`src/rtl/stream_mux_pkg.sv`:
```
// Shared constants and the round-robin pick function for stream_mux.
// Arbitration helpers are written at a fixed maximum width and cast down by the users.
package stream_mux_pkg;

    localparam int MODE_SEL  = 0;
    localparam int MODE_RR   = 1;
    localparam int MAX_N     = 16;
    localparam int MAX_SEL_W = 4;

    // One-hot grant to the first valid channel at or after ptr, wrapping modulo n.
    function automatic logic [MAX_N-1:0] rr_pick(
        input logic [MAX_N-1:0]     valid,
        input logic [MAX_SEL_W-1:0] ptr,
        input int                   n
    );
        logic [MAX_N-1:0] grant;
        logic             found;
        int               idx;
        grant = {MAX_N{1'b0}};
        found = 1'b0;
        for (int i = 0; i < MAX_N; i++) begin
            idx = int'(ptr) + i;
            if (idx >= n) begin
                idx = idx - n;
            end
            if ((i < n) && !found && valid[idx]) begin
                grant[idx] = 1'b1;
                found      = 1'b1;
            end
        end
        return grant;
    endfunction

endpackage

```
`src/rtl/stream_mux_rr_arbiter.sv`:
```
// Round-robin arbiter for stream_mux; holds the search pointer.
// The pointer advances past the accepted channel, which may differ from this grant under a packet lock.
module rr_arbiter
    import stream_mux_pkg::*;
#(
    parameter int N     = 4,
    parameter int SEL_W = $clog2(N)
) (
    input  logic             clk,
    input  logic             rst,
    input  logic [N-1:0]     req,
    input  logic             advance,
    input  logic [SEL_W-1:0] idx,
    output logic [N-1:0]     grant
);

    logic [SEL_W-1:0] ptr_r;

    // Combinational grant from the current requests and pointer.
    always_comb begin
        grant = N'(rr_pick(MAX_N'(req), MAX_SEL_W'(ptr_r), N));
    end

    // Pointer update: move just past the channel that was accepted.
    always_ff @(posedge clk or posedge rst) begin
        if (rst) begin
            ptr_r <= {SEL_W{1'b0}};
        end else if (advance) begin
            ptr_r <= (idx == SEL_W'(N - 1)) ? {SEL_W{1'b0}} : idx + SEL_W'(1);
        end
    end

endmodule

```
`src/rtl/stream_mux.sv`:
```
// N-channel valid/ready stream combiner with a registered output stage.
// Optional packet lock on in_last/out_last when STREAM_MUX_LAST_LOCK_EN is defined.
module stream_mux
    import stream_mux_pkg::*;
#(
    parameter int N     = 4,
    parameter int W     = 8,
    parameter int MODE  = MODE_SEL,
    parameter int SEL_W = $clog2(N)
) (
    input  logic             clk,
    input  logic             rst,
    input  logic [N-1:0]     in_valid,
    output logic [N-1:0]     in_ready,
    input  logic [N*W-1:0]   in_data,
    input  logic [SEL_W-1:0] sel,
`ifdef STREAM_MUX_LAST_LOCK_EN
    input  logic [N-1:0]     in_last,
    output logic             out_last,
`endif
    output logic             out_valid,
    input  logic             out_ready,
    output logic [W-1:0]     out_data,
    output logic [SEL_W-1:0] out_sel
);

    logic [N-1:0]     rr_grant_s;
    logic [N-1:0]     base_grant_s;
    logic [N-1:0]     grant_s;
    logic             free_s;
    logic             accept_s;
    logic [SEL_W-1:0] acc_idx_s;

    generate
        if (MODE == MODE_RR) begin : g_rr
            rr_arbiter #(.N(N), .SEL_W(SEL_W)) u_arb (
                .clk     (clk),
                .rst     (rst),
                .req     (in_valid),
                .advance (accept_s),
                .idx     (acc_idx_s),
                .grant   (rr_grant_s)
            );
        end else begin : g_sel
            assign rr_grant_s = {N{1'b0}};
        end
    endgenerate

    // Per-beat grant: arbiter result, or decoded sel with out-of-range selecting nothing.
    always_comb begin
        base_grant_s = {N{1'b0}};
        if (MODE == MODE_RR) begin
            base_grant_s = rr_grant_s;
        end else if (32'(sel) < 32'(N)) begin
            base_grant_s[sel] = 1'b1;
        end else begin
            base_grant_s = {N{1'b0}};
        end
    end

`ifdef STREAM_MUX_LAST_LOCK_EN
    logic             lock_r;
    logic [SEL_W-1:0] lock_ch_r;

    // An unfinished packet keeps the grant on its channel until its last beat.
    always_comb begin
        grant_s = {N{1'b0}};
        if (lock_r) begin
            grant_s[lock_ch_r] = 1'b1;
        end else begin
            grant_s = base_grant_s;
        end
    end

    // Lock state and last flag follow every accepted beat.
    always_ff @(posedge clk or posedge rst) begin
        if (rst) begin
            lock_r    <= 1'b0;
            lock_ch_r <= {SEL_W{1'b0}};
            out_last  <= 1'b0;
        end else if (accept_s) begin
            lock_r    <= ~in_last[acc_idx_s];
            lock_ch_r <= acc_idx_s;
            out_last  <= in_last[acc_idx_s];
        end
    end
`else
    // Without packet locking the per-beat grant is final.
    always_comb begin
        grant_s = base_grant_s;
    end
`endif

    // Handshake: ready only when the output register can take a beat; index from one-hot grant.
    always_comb begin
        free_s = ~out_valid | out_ready;
        if (rst) begin
            in_ready = {N{1'b0}};
        end else begin
            in_ready = grant_s & {N{free_s}};
        end
        accept_s  = |(in_valid & in_ready);
        acc_idx_s = {SEL_W{1'b0}};
        for (int i = 0; i < N; i++) begin
            acc_idx_s = acc_idx_s | (grant_s[i] ? SEL_W'(i) : {SEL_W{1'b0}});
        end
    end

    // Output register: load on accept, clear valid on drain, otherwise hold.
    always_ff @(posedge clk or posedge rst) begin
        if (rst) begin
            out_valid <= 1'b0;
            out_data  <= {W{1'b0}};
            out_sel   <= {SEL_W{1'b0}};
        end else if (accept_s) begin
            out_valid <= 1'b1;
            out_data  <= in_data[int'(acc_idx_s) * W +: W];
            out_sel   <= acc_idx_s;
        end else if (out_ready) begin
            out_valid <= 1'b0;
        end
    end

endmodule

```
`config.mk`:
```
export PLATFORM = ihp-sg13g2
export DESIGN_NAME = stream_mux
export DESIGN_NICKNAME = d
export VERILOG_FILES = /design/src/rtl/stream_mux_pkg.sv /design/src/rtl/stream_mux_rr_arbiter.sv /design/src/rtl/stream_mux.sv
export SDC_FILE = /design/constraint.sdc
export NUM_CORES = 1
export LEC_CHECK = 0
export BUFFER_PORTS_ARGS = -buffer_cell sg13g2_buf_4
export CELL_PAD_IN_SITES_DETAIL_PLACEMENT = 0
export CELL_PAD_IN_SITES_GLOBAL_PLACEMENT = 1
export CORE_MARGIN = 20
export CORE_UTILIZATION = 29
export DETAILED_ROUTE_END_ITERATION = 7
export PLACE_DENSITY_LB_ADDON = 0.12
export SETUP_SLACK_MARGIN = 0.1
export SLEW_MARGIN = 25
export SYNTH_ARGS = -nofsm -noshare
export SYNTH_HDL_FRONTEND = slang
export SYNTH_HIERARCHICAL = 1
export SYNTH_SLANG_ARGS = --single-unit
```
`constraint.sdc`:
```
create_clock -name clk -period 0.8 [get_ports clk]
set_clock_uncertainty 0.1 [all_clocks]
set_input_delay 0.04 -clock clk [delete_from_list [all_inputs] [get_ports clk]]
set_output_delay 0.04 -clock clk [all_outputs]
set_load 0.02 [all_outputs]
```
==> results.ini, run 1 <==
[yosys]
ys_top_cells_by_area=sg13g2_dfrbpq_1 (43%), sg13g2_mux4_1 (24%), sg13g2_mux2_1 (14%)
synth.yosys.seq_area_share_pct=42.6
syn_std_cell_area_um2=1260
synth_cell_type_count=18
synthCells=54
syn_avg_cell_area_um2=23.4
yosys.area.top_type=sg13g2_dfrbpq_1
ys_ff_latch=11
yosysTopAreaCellShare_pct=42.6
yosys_warnings=3
postSynthNetCount=95

[clock_tree]
cts_max_path_buffers=2
clock-root-buffer=sg13g2_buf_2
worstSkewPairLatency_ps=160
cts-buffers-inserted=3
clk_pin_slew_worst_paths_ps=60
number_of_sinks_driven_by_the_clock_tree=11
h-tree-depth=1
cts_tree=done

[grt]
grt_max_degree=7
globalRoute.totalOverflow=0
antenna_violations_before_repair=0
number_of_global_route_vias_before_repair=782
global_route.usage.total_pct=4.64
grt_pass1_wl_mm=5.42

[setup_path]
r2r.worst_path.cells=6
rrSetupSlack_ps=-120
worstSetupStartpointType=register
worst_path_max_delay_cell=sg13g2_dfrbpq_2
worstReg2RegEnd=out_sel[1]
critical_path_buf_inv_count=2
timing.critical_path.fanout_max=3
worstSetupEndpointType=primary output
critical-path-max-stage-delay_ps=200
crit_chain=nor2b_2 -> buf_1 -> or2_1 -> nor3_2 -> buf_4
critPathTopFamily=simple AND/OR/NAND/NOR gates
cp_data_required_time_ps=660
regToRegStartpoint=out_valid
critical_path_cell_count=5
critPathKind=register to primary output
worstPathArrival_ps=850

[power]
finalPower_w=0.00177
p_int_w=0.00139
total_leakage_power_nw=127
cellPowerDensity_nw_per_um2=765
power_frac_clock_pct=10.8
power.share.sequential_pct=53.9
peakVddDrop_mv=2.67
power.combinational.fraction_pct=35.3
power_switching_w=0.000382
switching_share_pct=21.6

[sta]
drv_fanout=0
final_hold_violating_endpoints=1
final.setup.worst_slack_ps=-192
grt_setup_unrepaired=yes
finalHoldWorstSlack_ps=-3.20
tightestPinTransition_ps=149
timing.final.max_slew_violations=0
slew_headroom_pct=94.1
achievable-frequency_ghz=1.01
period_share_pct=124
final-setup-viol-count=15
final.min_clock_period_ps=992

[floorplanning]
tap-cell-count=0
fp.dieH_um=106
pin_count=56
core_area_um2=3980
row_count=16
chipWidth_um=106
die_area_um2=11200
starting_density_pct=31.8

[placement]
placed_area_um2=2220
routability_congestion_estimate_from_global_placement=0.574
place.detailed.hpwl_mm=3.30
placedCellCount=121
io_buffer_count=55

[final_layout]
diodes=0
area.growth.synth_to_final_pct=82.8
share_of_cells_above_drive_strength_1_pct=56.6
finalNetCount=171
filler_cell_count=214
multi_input_gate_area_in_the_final_layout_um2=677
final_cell_mix=sg13g2_buf_4 (54), sg13g2_buf_1 (13), sg13g2_mux2_1 (10), sg13g2_dfrbpq_1 (10), sg13g2_mux4_1 (8)
ff_latch_area_um2=541
layout_commonest_cell=sg13g2_buf_4
finalNonFillerCells=129
post-route-cell-area_um2=2310

[routing]
final_antenna_net_count=0
routed_wirelength_mm=3.68
drtPass1Iterations=4
initialDrtViolationCount=23
wire_per_inst_um=28.5
num_vias=650
vias_per_cell=5.04
route.detailed.drc=0

[min_path]
worstHoldStart=sel[1]
hold_end=out_sel[1]
worstHoldPathCells=3
min-delay-path-class=primary input to register

[outcome]
failed_checks=hold timing, setup timing
status=finished, violations left

[flow_run]
timing.max_cap.violations=0

-- stage by stage --
stage / worst slack (ps) / util [%] / setup TNS (ps) / hold slack, ps
finish: -192 / 58.1 / -1650 / -3.20
CTS: -208 / 57.7 / -1830 / -7.28
global route: -266 / 58.1 / -2780 / -6.45
floorplan: -116 / - / -1070 / 60.5
detailed placement: -142 / 55.7 / -1340 / 170
global placement: -138 / 55.7 / -1260 / 169
-- sequential cells by signal, summed over array words and instances (netlist names) --
signal	cells
out_sel	2
out_data	8
out_valid	1
-- routing by layer --
layer	GRT usage (%)	routed length, µm	share of wire, %
Metal5	0	0	0
Metal2	11.5	1950	53
Metal3	7.54	1720	47
Metal4	0	7	0.19
-- timing repair --
item / CTS / global route
setup endpoints to repair: 15 / 16
gates resized for setup: 4 / 1
setup buffers: 3 / 1
cloned: 0 / 0
pin swaps: 3 / 1
endpoints found under the hold margin: 1 / 1
-- worst min-delay path, delay by kind of cell --
family,cells,cell delay [ps]
AO/OA/AOI/OAI,1,60
buffers and inverters,2,130
-- how the worst max path moves through the flow --
stage,to,from,slack [ps]
final,in_ready[0],out_valid,-190
after detailed placement,out_data[6],sel[0],-140
after floorplan,out_data[0],out_valid,-120
after global placement,out_sel[0],sel[0],-140
after CTS,in_ready[1],out_valid,-210
after global routing,in_ready[0],out_valid,-270
-- synth_stat cells --
cell type and instances:
sg13g2_mux2_1 10, sg13g2_inv_1 3, sg13g2_buf_8 2, sg13g2_nor3_1 2, sg13g2_nor2_2 1, sg13g2_a21oi_1 1
sg13g2_nor2_1 3, sg13g2_nor2b_1 2, sg13g2_mux4_1 8, sg13g2_or3_1 1, sg13g2_nand2b_1 1, sg13g2_nand2_1 1
sg13g2_o21ai_1 2, sg13g2_nand3_1 1, sg13g2_buf_1 2, sg13g2_dfrbpq_1 11, sg13g2_and2_1 1, sg13g2_or2_1 2
-- area by class of cell --
| cell class | count | area share (%) |
|---|---|---|
| Timing Repair Buffer | 75 | 45.2 |
| Multi-Input combinational cell | 36 | 29.3 |
| Sequential cell | 11 | 23.4 |
| Clock buffer | 3 | 1.18 |
| Inverter | 3 | 0.706 |
| Clock inverter | 1 | 0.235 |
-- logic make-up (layout without fill, tap and decap cells) --
family | count (synthesis) | count (layout) | share of synthesized area, %
buffers and inverters | 7 | 82 | 6.17
AOI/OAI and AO/OA | 3 | 3 | 2.15
and+or+nand+nor | 15 | 15 | 10.6
DFF | 11 | 11 | 42.6
muxes | 18 | 18 | 38.5
-- power by group through the flow --
stage          Sequential, W  Combinational, W  Clock, W
6_report            0.000953          0.000623  0.000191
5_1_grt             0.000966          0.000660  0.000219
4_1_cts             0.000958          0.000626  0.000198
3_5_place_dp        0.000968          0.000615         0
3_3_place_gp        0.000972          0.000608         0
2_1_floorplan        0.00103          0.000203         0
(Power assumes the default switching activity.)
==> inputs of run 2 (changes only) <==
==> constraint.sdc (replaced) <==
create_clock -name clk -period 0.8 [get_ports clk]
set_clock_uncertainty 0.1 [all_clocks]
set_input_delay 0.08 -clock clk [delete_from_list [all_inputs] [get_ports clk]]
set_output_delay 0.08 -clock clk [all_outputs]
set_load 0.02 [all_outputs]
==> run 2 against run 1 <==
Against the previous run:
- worst setup slack worse by 38 ps
- critical path depth unchanged
- register-to-register slack about the same
- sequential share of layout area down 0.18 points
- routed wire length down 1.4%
- die area unchanged
- maximum frequency down 3.7%
- utilization up 0.64 points
- the run ends with setup timing unresolved
- first-iteration DRC count up 8.7%
- global-route usage down 0.066 points
==> results.ini, run 2 (synthesis gave the netlist of run 1 again) <==
[routing]
wl_metal4_um=0
route.metal3.wl_mm=1.53
route.detailed.drc=0
wirelength_metal2_mm=2.09
drtPass1Iterations=3
final_antenna_net_count=0
num_vias=609
vias_per_cell=4.61
routed_wirelength_mm=3.62
initialDrtViolationCount=25
wire_per_inst_um=27.5

[sta]
timing.final.max_slew_violations=0
grt_setup_unrepaired=yes
fin_setup_tns_ps=-2010
final_hold_violating_endpoints=0
drv_fanout=0
tightestPinTransition_ps=180
period_share_pct=129
final.setup.worst_slack_ps=-231
achievable-frequency_ghz=0.970
slew_headroom_pct=92.8
final-setup-viol-count=15
final.min_clock_period_ps=1030

[power]
switching_share_pct=21.3
power.combinational.fraction_pct=35.6
peakVddDrop_mv=2.19
power_frac_clock_pct=10.4
total_leakage_power_nw=126
p_int_w=0.00139
cellPowerDensity_nw_per_um2=756
power_switching_w=0.000376
power.share.sequential_pct=54.0

[clock_tree]
h-tree-depth=1
post_cts_hold_buffer_count=0
worstSkewPairLatency_ps=160
cts_max_path_buffers=2
number_of_sinks_driven_by_the_clock_tree=11
clk_pin_slew_worst_paths_ps=60
cts-buffers-inserted=3
cts_tree=done
clock-root-buffer=sg13g2_buf_2

[floorplanning]
core_area_um2=3980
die_area_um2=11200
pin_count=56
chipWidth_um=106
starting_density_pct=31.8
row_count=16
fp.dieH_um=106
tap-cell-count=0

[setup_path]
worstSetupEndpointType=primary output
worstSetupStartpointType=register
worstPathArrival_ps=850
critical-path-max-stage-delay_ps=190
crit_chain=nor2b_2 -> buf_2 -> or2_1 -> nor3_2 -> buf_4
worst_path_max_delay_cell=sg13g2_dfrbpq_2
cp_data_required_time_ps=620
r2r.worst_path.cells=5
critPathKind=register to primary output
rrSetupSlack_ps=-120
timing.critical_path.fanout_max=3

[grt]
number_of_global_route_vias_before_repair=748
antenna_violations_before_repair=0
globalRoute.totalOverflow=0
global_route.usage.total_pct=4.58
grt_max_degree=7
grt_pass1_wl_mm=5.36

[placement]
place.detailed.hpwl_mm=3.27
routability_congestion_estimate_from_global_placement=0.549
placed_area_um2=2240
io_buffer_count=55

[final_layout]
area.growth.synth_to_final_pct=84.8
share_of_cells_above_drive_strength_1_pct=56.8
filler_cell_count=212
diodes=0
largest-register=out_data
layout_commonest_cell=sg13g2_buf_4
final_cell_mix=sg13g2_buf_4 (54), sg13g2_buf_1 (15), sg13g2_mux2_1 (10), sg13g2_dfrbpq_1 (9), sg13g2_mux4_1 (8)
postLayoutCoreUtil_pct=58.8
layout_top_registers=out_data (8), out_sel (2), out_valid (1)
post-route-cell-area_um2=2340
finalNetCount=174
largest_register_ff_count=8

[flow_run]
timing.max_cap.violations=0

[outcome]
status=finished, violations left
failed_checks=setup timing

[min_path]
min-delay-path-class=primary input to register
worstHoldPathCells=4

[run 2: path summary, 6_finish.rpt]
path,endpoint,from
max in group asynchronous,out_data[5],rst
worst max-delay path,in_ready[0],out_valid
min in group asynchronous,out_sel[1],rst
worst min-delay path,out_sel[1],sel[1]
worst min register to register,out_sel[1],out_sel[1]
worst max register to register,out_data[4],out_valid
[run 2: critical path, delay by kind of cell, from the launching register on]
kind / cells / cell delay (ps)
buf+inv: 2 / 200
flops: 1 / 190
simple gates: 3 / 300
[run 2: final cells by class]
class | instances | area [µm²] | area share, %
sequential | 11 | 543 | 23.2
clock buffer | 3 | 27.2 | 1.16
multi-input combinational | 36 | 677 | 29.0
clock inverter | 1 | 5.44 | 0.233
timing repair buffer | 78 | 1070 | 45.7
inverter | 3 | 16.3 | 0.699
[run 2: power by group through the flow]
stage / registers (W) / logic [W] / clock network, W
final: 0.000954 / 0.000629 / 0.000184
after global routing: 0.000968 / 0.000677 / 0.000211
after CTS: 0.000957 / 0.000644 / 0.000188
after detailed placement: 0.000965 / 0.000624 / 0
after global placement: 0.000969 / 0.000614 / 0
after floorplan: 0.00103 / 0.000208 / 0
[run 2: timing repair]
item                                    CTS  global route
gates resized for setup                   5             2
setup buffers                             4             0
pin swaps                                 3             2
endpoints found under the setup margin   16            18
hold endpoints to repair                  0             0
[run 2: routing by layer]
layer | part of all wire, % | vias up | global-route usage [%]
Metal2 | 58 | 237 | 12.2
Metal3 | 42 | 0 | 6.78
Metal5 | 0 | - | 0
Metal4 | 0 | 0 | 0
Metal1 | - | 372 | -
[run 2: per-stage QoR]
step | hold WS (ps) | total power, W | setup WS (ps) | instances
6_report | 99.6 | 0.00177 | -231 | 132
5_1_grt | 125 | 0.00186 | -301 | 132
4_1_cts | 101 | 0.00179 | -251 | 132
3_5_place_dp | 209 | 0.00159 | -211 | 124
3_3_place_gp | 206 | 0.00158 | -178 | 124
2_1_floorplan | 100 | 0.00124 | -116 | 54
